[src/rtl/sodor_rand_instr_gen.sv]
`default_nettype none
// ============================================================================
// Module   : sodor_rand_instr_gen
// Purpose  : Seeded random RV32I instruction source for the core imem
//            response path. Emits WARMUP NOPs, NUM_INSTR random words
//            (I-type / load / store / R-type / mixed), then DRAIN NOPs over
//            a valid/ready handshake, then reports done.
// Config   : RAND_RD_NONZERO_EN - random non-store words with rd==0 are
//            emitted with rd=1 instead.
// Revision : 1.0 - initial release
// ============================================================================
module sodor_rand_instr_gen #(
  parameter logic [31:0] SEED         = 32'h0000_02DF,
  parameter int unsigned NUM_INSTR    = 100,
  parameter int unsigned WARMUP_NOPS  = 3,
  parameter int unsigned DRAIN_NOPS   = 5,
  parameter logic [11:0] MEM_IMM_MASK = 12'h03C,
  parameter int unsigned CNT_W        = 16
) (
  input  logic             i_clk,
  input  logic             i_reset,
  input  logic             i_start,
  input  logic [2:0]       i_mode,
  output logic             o_instr_valid,
  input  logic             i_instr_ready,
  output logic [31:0]      o_instr_bits,
  output logic [CNT_W-1:0] o_instr_count,
  output logic             o_busy,
  output logic             o_done
);

  localparam logic [31:0] c_TAPS     = 32'h8020_0003;
  localparam logic [31:0] c_NOP      = 32'h0000_0013;
  localparam logic [31:0] c_SEED_EFF = (SEED == 32'd0) ? 32'd1 : SEED;

  typedef enum logic [2:0] {
    S_IDLE   = 3'd0,
    S_WARMUP = 3'd1,
    S_RUN    = 3'd2,
    S_DRAIN  = 3'd3,
    S_DONE   = 3'd4
  } state_t;

  state_t           r_state;
  state_t           w_state_nxt;
  logic [31:0]      r_lfsr;
  logic [2:0]       r_mode;
  logic [31:0]      r_warm_left;
  logic [31:0]      r_run_left;
  logic [31:0]      r_drain_left;
  logic [CNT_W-1:0] r_count;
  logic             w_valid;
  logic             w_busy;
  logic             w_done;
  logic             w_accept;
  logic [31:0]      w_rand_word;

  // Phases with a zero length are skipped so the next phase starts directly.
  function automatic state_t after_warmup();
    if (NUM_INSTR != 0)       return S_RUN;
    else if (DRAIN_NOPS != 0) return S_DRAIN;
    else                      return S_DONE;
  endfunction

  function automatic state_t after_run();
    return (DRAIN_NOPS != 0) ? S_DRAIN : S_DONE;
  endfunction

  // State register.
  always_ff @(posedge i_clk) begin
    if (!i_reset) r_state <= S_IDLE;
    else          r_state <= w_state_nxt;
  end

  // Next-state and status outputs; a phase ends on accept of its last word.
  always_comb begin
    w_state_nxt = r_state;
    w_valid     = 1'b0;
    w_busy      = 1'b0;
    w_done      = 1'b0;
    case (r_state)
      S_IDLE: begin
        if (i_start) w_state_nxt = (WARMUP_NOPS != 0) ? S_WARMUP : after_warmup();
      end
      S_WARMUP: begin
        w_valid = 1'b1;
        w_busy  = 1'b1;
        if (i_instr_ready && r_warm_left == 32'd1) w_state_nxt = after_warmup();
      end
      S_RUN: begin
        w_valid = 1'b1;
        w_busy  = 1'b1;
        if (i_instr_ready && r_run_left == 32'd1) w_state_nxt = after_run();
      end
      S_DRAIN: begin
        w_valid = 1'b1;
        w_busy  = 1'b1;
        if (i_instr_ready && r_drain_left == 32'd1) w_state_nxt = S_DONE;
      end
      S_DONE: begin
        w_done = 1'b1;
      end
      default: w_state_nxt = S_IDLE;
    endcase
  end

  assign w_accept = w_valid && i_instr_ready;

  // Phase counters, mode latch, LFSR and accepted-instruction counter.
  always_ff @(posedge i_clk) begin
    if (!i_reset) begin
      r_lfsr       <= c_SEED_EFF;
      r_mode       <= 3'd0;
      r_warm_left  <= 32'd0;
      r_run_left   <= 32'd0;
      r_drain_left <= 32'd0;
      r_count      <= '0;
    end else begin
      case (r_state)
        S_IDLE: begin
          if (i_start) begin
            r_mode       <= (i_mode > 3'd4) ? 3'd0 : i_mode;
            r_warm_left  <= 32'(WARMUP_NOPS);
            r_run_left   <= 32'(NUM_INSTR);
            r_drain_left <= 32'(DRAIN_NOPS);
          end
        end
        S_WARMUP: if (w_accept) r_warm_left <= r_warm_left - 32'd1;
        S_RUN: begin
          if (w_accept) begin
            r_run_left <= r_run_left - 32'd1;
            r_lfsr     <= (r_lfsr >> 1) ^ (r_lfsr[0] ? c_TAPS : 32'd0);
            if (r_count != {CNT_W{1'b1}}) r_count <= r_count + CNT_W'(1);
          end
        end
        S_DRAIN: if (w_accept) r_drain_left <= r_drain_left - 32'd1;
        default: ;
      endcase
    end
  end

  // Combinational decode of the current LFSR state into an instruction word.
  always_comb begin
    logic [11:0] v_imm;
    logic [11:0] v_mimm;
    logic [11:0] v_iimm;
    logic [4:0]  v_rd;
    logic [2:0]  v_f3;
    logic [2:0]  v_st_f3;
    logic [6:0]  v_f7;
    logic [2:0]  v_kind;
    v_imm   = r_lfsr[31:20];
    v_f3    = r_lfsr[14:12];
    v_rd    = r_lfsr[11:7];
`ifdef RAND_RD_NONZERO_EN
    if (v_rd == 5'd0) v_rd = 5'd1;
`endif
    v_mimm  = v_imm & MEM_IMM_MASK;
    v_iimm  = (v_f3 == 3'd5) ? (v_imm & 12'h41F) :
              (v_f3 == 3'd1) ? (v_imm & 12'h01F) : v_imm;
    v_st_f3 = (r_lfsr[13:12] == 2'b11) ? 3'd2 : {1'b0, r_lfsr[13:12]};
    v_f7    = ((v_f3 == 3'd0 || v_f3 == 3'd5) && r_lfsr[30]) ? 7'h20 : 7'h00;
    v_kind  = (r_mode == 3'd4) ? {1'b0, r_lfsr[1:0]} : r_mode;
    case (v_kind)
      3'd1:    w_rand_word = {v_mimm, 5'd0, r_lfsr[14], 2'b00, v_rd, 7'h03};
      3'd2:    w_rand_word = {v_mimm[11:5], r_lfsr[24:20], 5'd0, v_st_f3, v_mimm[4:0], 7'h23};
      3'd3:    w_rand_word = {v_f7, r_lfsr[24:20], r_lfsr[19:15], v_f3, v_rd, 7'h33};
      default: w_rand_word = {v_iimm, r_lfsr[19:15], v_f3, v_rd, 7'h13};
    endcase
  end

  assign o_instr_valid = w_valid;
  assign o_instr_bits  = (r_state == S_RUN) ? w_rand_word : c_NOP;
  assign o_instr_count = r_count;
  assign o_busy        = w_busy;
  assign o_done        = w_done;

endmodule
`default_nettype wire

[config.mk]
export PLATFORM = ihp-sg13g2
export DESIGN_NAME = sodor_rand_instr_gen
export DESIGN_NICKNAME = d
export VERILOG_FILES = /design/src/rtl/sodor_rand_instr_gen.sv
export SDC_FILE = /design/constraint.sdc
export NUM_CORES = 1
export LEC_CHECK = 0
export BUFFER_PORTS_ARGS = -buffer_cell sg13g2_buf_1
export CORE_MARGIN = 22
export CORE_UTILIZATION = 55
export CTS_CLUSTER_DIAMETER = 60
export DETAILED_ROUTE_END_ITERATION = 6
export HOLD_SLACK_MARGIN = 0.05
export PLACE_DENSITY_LB_ADDON = 0.12
export SYNTH_ARGS = -nofsm -noshare
export SYNTH_HDL_FRONTEND = slang
export SYNTH_SLANG_ARGS = --single-unit
[constraint.sdc]
create_clock -name i_clk -period 3.7 [get_ports i_clk]
set_input_delay 0 -clock i_clk [delete_from_list [all_inputs] [get_ports i_clk]]
set_output_delay 0 -clock i_clk [all_outputs]
set_load 0.03 [all_outputs]
==> results.cfg, run 1 <==
[yosys]
post-synth-top-count-cell = dfrbpq_1
synthesis.yosys.warnings = 1
post_synthesis_register_bit_count = 150
yosys_cell_types = 36
synth_sequential_area_ratio = 0.504
post_synth_most_frequent_cells = dfrbpq_1 (150), nand2_1 (113), nor2_1 (105), a21oi_1 (74), buf_1 (57)
avgSynthCellArea_um2 = 16.0
synthesis.instances = 912
ys_flop_type = dfrbpq_1
synthDominantCellAreaShare = 0.504
synth_area_um2 = 14600
synth.largest_area_cell = dfrbpq_1
synth.top_cells.by_area = dfrbpq_1 (50%), nand2_1 (5.6%), nor2_1 (5.2%)

[route]
drt-vias-per-instance = 5.50
drt-pass1-iter-count = 4
wl_metal4_um = 294
drt-total-wl_mm = 24.1
route.detailed.drc = 0
detailed_route_iter0_violations = 264
drt-metal2-wl_mm = 13.5
metal3WireLength_mm = 10.2
drtAntennaViolNets = 0
route.detailed.wl_per_inst_um = 20.6
detailroute.via_count = 6408

[cells_and_area]
final_layout_size_suffix_gt1_frac = 0.0557
postLayoutCoreUtil = 0.680
nFillCells = 1259
total_inserted_antenna_cells = 0
design.final.nets = 1165
syn2layout_area_growth_pct = 20.2

[grt]
initial_antenna_violation_count = 0
overall_routing_resource_usage = 0.0772
grt-busiest-layer = Metal2
grt_util_metal4 = 0.000418
grt_pass1_wl_mm = 39.6
grt_use_metal3 = 0.120
grt.overflow.total = 0
groute.layer.metal2.usage = 0.197
grt_start_max_net_pins = 17
first_global_vias = 6649

[critical_path]
worstReg2RegEnd = r_lfsr[10]
worstRegToRegCells = 9
rr_startpoint = r_state[2]
critical_path_peak_fanout = 8
worstSetupEndpoint = r_lfsr[10]
ws_path_type = reg2reg
worst_setup_path_startpoint = r_state[2]
worst_ep_arrival_time_ns = 2.05
setup.worst_path.start_class = register
cp.required_ns = 3.94
r2r_setup_slk_ns = 1.90
critical_path.endpoint_type = register

[power_and_ir_drop]
power_leakage_nw = 609
total_power_mw = 4.59
ir_drop_mv = 4.81
power.density_nw_per_um2 = 262

[timing]
finalSetupViolCount = 0
finalHoldViolCount = 0
hold_ws_ns = 0.230
worstMarginPinSlew_ns = 0.417
relSlewSlack = 0.834
setup_repair_after_global_routing_missed_its_margin = no
fmax_mhz = 555
number_of_max_fanout_violations_in_the_final_report = 1
min_period_over_period = 0.487
fin_crit_ns = 1.80
fin_skew_ns = 0.00575
setup_tns_ns = 0
timing_max_transition_violations_final = 0

[die]
tapcell.inserted = 0
die_height_um = 207
num_io_pins = 58
die-width_um = 207
die_area_um2 = 42800
floorplan.core_area_um2 = 25800
initial_utilization = 0.566
cell_rows = 42

[clock_tree]
root_buffer = buf_8
worst_setup_hold_path_clk_slew_ns = 0.03
cts-htree-levels = 5
clock_tree.buffer_depth = 3
clock_latency_on_the_worst_skew_pair_ns = 0.37
cts_inserted_buffers = 49
tritoncts = done
ctsResizeCount = 0
clock_sink_count = 150

[worst_hold_path]
hp_start = i_mode[2]
holdCritPathClass = in2reg

[placement]
gp_congestion = 0.504
dpl.hpwl_mm = 17.9
io_buffer_count = 52

[run_status]
violations = max-fanout violations
run_status = finished, violations left

[flow_run]
max_cap_viol_count = 0
==> worst min-delay path by stage <==
stage	cells past startpoint	end
2_1_floorplan	3	r_mode[0]
3_3_place_gp	4	r_mode[1]
3_5_place_dp	4	r_mode[0]
4_1_cts	5	r_mode[1]
5_1_grt	5	r_mode[1]
6_report	5	r_mode[1]
==> critical path, stage by stage (launching register included) <==
cell,delay [ns]
dfrbpq_1,0.21
buf_1,0.15
nor2b_1,0.21
and3_1,0.25
buf_1,0.20
buf_1,0.18
buf_1,0.15
buf_1,0.17
nand2_1,0.08
a21oi_1,0.07
==> kinds of logic (layout without fill, tap and decap cells) <==
| kind of cell | count (synthesis) | in the layout | share of synthesized area |
|---|---|---|---|
| AND/OR/NAND/NOR | 480 | 480 | 0.295 |
| multiplexers | 16 | 16 | 0.0200 |
| buffers and inverters | 93 | 194 | 0.0504 |
| other | 2 | 155 | 0.000996 |
| flip-flops | 150 | 150 | 0.504 |
| XOR/XNOR | 55 | 55 | 0.0548 |
| AO/OA/AOI/OAI | 116 | 116 | 0.0749 |
==> stage by stage <==
step | setup slack [ns] | cells | instance area (um2)
after global routing | 1.74 | 1166 | 17500
after detailed placement | 1.95 | 1099 | 15800
final | 1.90 | 1166 | 17500
after CTS | 1.91 | 1166 | 17500
after global placement | 2.02 | 1099 | 15800
after floorplan | 2.28 | 1065 | 15700
==> per-layer routing <==
metal | vias up | part of all wire
Metal5 | - | 0.00012
Metal4 | 2 | 0.012
Metal2 | 2804 | 0.56
Metal1 | 3535 | -
Metal3 | 67 | 0.43
==> registers in the layout, indices dropped and copies added, names as in the netlist <==
| name | count |
|---|---|
| r_drain_left | 32 |
| r_run_left | 32 |
| o_instr_count | 16 |
| r_mode | 3 |
| r_state | 3 |
| r_warm_left | 32 |
| r_lfsr | 32 |
==> power breakdown <==
part	internal, mW	switching [mW]	total, mW
sequential	2.29	0.0436	2.33
clock	1.29	0.564	1.85
combinational	0.155	0.254	0.409
total	3.73	0.862	4.59
==> cell type report <==
cell class                      instances  area (um2)  area share
Tie cell                              155        1120      0.0642
Clock buffer                           49        1500      0.0859
Timing Repair Buffer                  112         885      0.0505
Multi-Input combinational cell        667        6480       0.370
Inverter                               23         125     0.00715
Clock inverter                         10        54.4     0.00311
Sequential cell                       150        7350       0.419
==> cells in the final DEF, fill, tap and decap left out <==
cell type      instances
nor2b_1               12
nand2b_1              25
nand4_1               24
nor3_2                 3
tielo                  3
dlygate4sd3_1          8
a221oi_1               4
a22oi_1                2
nor4_1                21
o21ai_1               32
xnor2_1               17
nand3_1               50
mux2_1                15
buf_8                 33
dfrbpq_1             150
buf_16                16
or2_1                 15
nor4_2                 8
or3_1                  5
a21oi_1               74
or4_1                  3
and3_1                 4
nand3b_1              14
nor2_1               105
and4_1                 4
mux2_2                 1
xor2_1                38
nand2_1              113
buf_1                104
nor2_2                 3
a21o_1                 4
inv_1                 33
tiehi                152
nor3_1                30
and2_1                40
nand2_2                1
==> repair_timing <==
item	CTS	global route
endpoints found under the hold margin	15	0
endpoints found under the setup margin	0	0
hold buffers	8	0
setup buffers	0	0
(Power assumes the default switching activity.)
==> run 2, diff against run 1 <==
==> constraint.sdc (replaced) <==
create_clock -name i_clk -period 1.85 [get_ports i_clk]
set_input_delay 0 -clock i_clk [delete_from_list [all_inputs] [get_ports i_clk]]
set_output_delay 0 -clock i_clk [all_outputs]
set_load 0.03 [all_outputs]
==> run 2 against run 1 <==
  * The flow still finishes with violations (max-fanout violations)
  * Total power grew 100%
  * Register-to-register slack lost 1.7 ns
  * Clock skew is essentially flat
==> results.cfg, run 2 (synthesized netlist as in run 1, its figures left out) <==
[grt]
initial_antenna_violation_count = 0
first_global_vias = 6590
overall_routing_resource_usage = 0.0768
grt_start_max_net_pins = 17
grt_pass1_wl_mm = 39.3
grt.overflow.total = 0

[clock_tree]
cts_inserted_buffers = 49
root_buffer = buf_8
clock_sink_count = 150
tritoncts = done
clock_latency_on_the_worst_skew_pair_ns = 0.37
cts-htree-levels = 5
ctsResizeCount = 0
clock_tree.buffer_depth = 3
worst_setup_hold_path_clk_slew_ns = 0.02

[timing]
finalHoldViolCount = 0
worstMarginPinSlew_ns = 0.357
number_of_max_fanout_violations_in_the_final_report = 1
fin_skew_ns = 0.00621
setup_repair_after_global_routing_missed_its_margin = no
worst_slack_ns = 0.205
finalSetupViolCount = 0
fmax_mhz = 608
fin_crit_ns = 1.65
setup_tns_ns = 0
min_period_over_period = 0.889
relSlewSlack = 0.858
timing_max_transition_violations_final = 0

[cells_and_area]
total_inserted_antenna_cells = 0
multi_input_area_um2 = 6480
syn2layout_area_growth_pct = 20.2
final_layout_size_suffix_gt1_frac = 0.0573
final_cell_count_no_fill = 1169
nFillCells = 1259
design.final.nets = 1168
seq_area_um2 = 7350
final_cell_mix = tiehi (152), dfrbpq_1 (150), nand2_1 (113)
layout_commonest_cell = tiehi

[route]
drt-total-wl_mm = 24.2
detailroute.via_count = 6447
detailed_route_iter0_violations = 276
drt-metal2-wl_mm = 13.1
metal3WireLength_mm = 10.6
wl_metal4_um = 512
drt-pass1-iter-count = 4
route.detailed.drc = 0
drt-vias-per-instance = 5.51
drtAntennaViolNets = 0
route.detailed.wl_per_inst_um = 20.7

[run_status]
violations = max-fanout violations
run_status = finished, violations left

[die]
die_area_um2 = 42800
tapcell.inserted = 0
die_height_um = 207
initial_utilization = 0.566
floorplan.core_area_um2 = 25800
die-width_um = 207
num_io_pins = 58
cell_rows = 42

[power_and_ir_drop]
power_leakage_nw = 609
power.density_nw_per_um2 = 524
ir_drop_mv = 8.12

[critical_path]
rr_startpoint = r_state[2]
critical_path_peak_fanout = 8
worst_setup_path_startpoint = r_state[2]
r2r_setup_slk_ns = 0.22
setup.worst_path.start_class = register
worst_ep_arrival_time_ns = 1.65
worstRegToRegCells = 7
critical_path.endpoint_type = output pin
worstSetupEndpoint = o_instr_bits[25]
ws_path_type = reg2out
worstReg2RegEnd = r_warm_left[18]
cp.required_ns = 1.85

[worst_hold_path]
holdPathStages = 4
holdCritPathClass = in2reg

[placement]
dpl_worst_slack_ns = 0.197
io_buffer_count = 52
numPlacedInstances = 1105
gp_congestion = 0.502
dpl.hpwl_mm = 18.0

[flow_run]
max_cap_viol_count = 0
-- run 2: changes by cell type in the layout (fill, tap and decap cells not counted) --
cell,change
buf_1,+4
dlygate4sd3_1,-3
buf_2,+2
-- run 2: worst min-delay path by stage --
stage | startpoint | endpoint | slack [ns]
6_report | i_instr_ready | r_warm_left[3] | 0.11
5_1_grt | i_instr_ready | r_warm_left[3] | 0.11
4_1_cts | i_instr_ready | r_warm_left[3] | 0.08
3_5_place_dp | i_mode[2] | r_mode[1] | 0.23
3_3_place_gp | i_mode[2] | r_mode[1] | 0.23
2_1_floorplan | i_mode[2] | r_mode[0] | 0.13
-- run 2: per-stage QoR --
step	total power, mW	utilization	instance area, um2	hold WS (ns)
2_1_floorplan	5.36	-	15700	0.126
3_3_place_gp	5.48	0.616	15900	0.226
3_5_place_dp	5.49	0.616	15900	0.226
4_1_cts	9.21	0.680	17500	0.0832
5_1_grt	9.48	0.680	17500	0.115
6_report	9.17	0.680	17500	0.111
-- run 2: area by class of cell --
type                       count  area share
sequential                   150       0.420
multi-input combinational    667       0.370
clock buffer                  49      0.0859
tie                          155      0.0642
timing repair buffer         115      0.0504
inverter                      23     0.00715
clock inverter                10     0.00311
-- run 2: what timing repair did --
| item | 4_1_cts | 5_1_grt |
|---|---|---|
| hold buffers | 5 | 0 |
| hold endpoints to repair | 8 | 0 |
| setup buffers | 0 | 0 |
-- run 2: power breakdown --
part | switching, mW | internal [mW]
registers | 0.0863 | 4.57
logic | 0.508 | 0.311
clock network | 1.12 | 2.58
total | 1.71 | 7.46
-- run 2: metal layers --
| layer | GRT usage | vias up | part of all wire |
|---|---|---|---|
| Metal3 | 0.121 | 86 | 0.44 |
| Metal5 | 0 | - | 0 |
| Metal2 | 0.194 | 2809 | 0.54 |
| Metal4 | 0.000418 | 0 | 0.021 |
| Metal1 | - | 3552 | - |
-- run 2: critical path: stages, from the launching register on --
cell      delay, ns
dfrbpq_1       0.22
buf_1          0.15
nor2b_1        0.09
buf_1          0.14
and2_1         0.17
buf_1          0.19
nand2_1        0.08
a21oi_1        0.07
buf_1          0.16
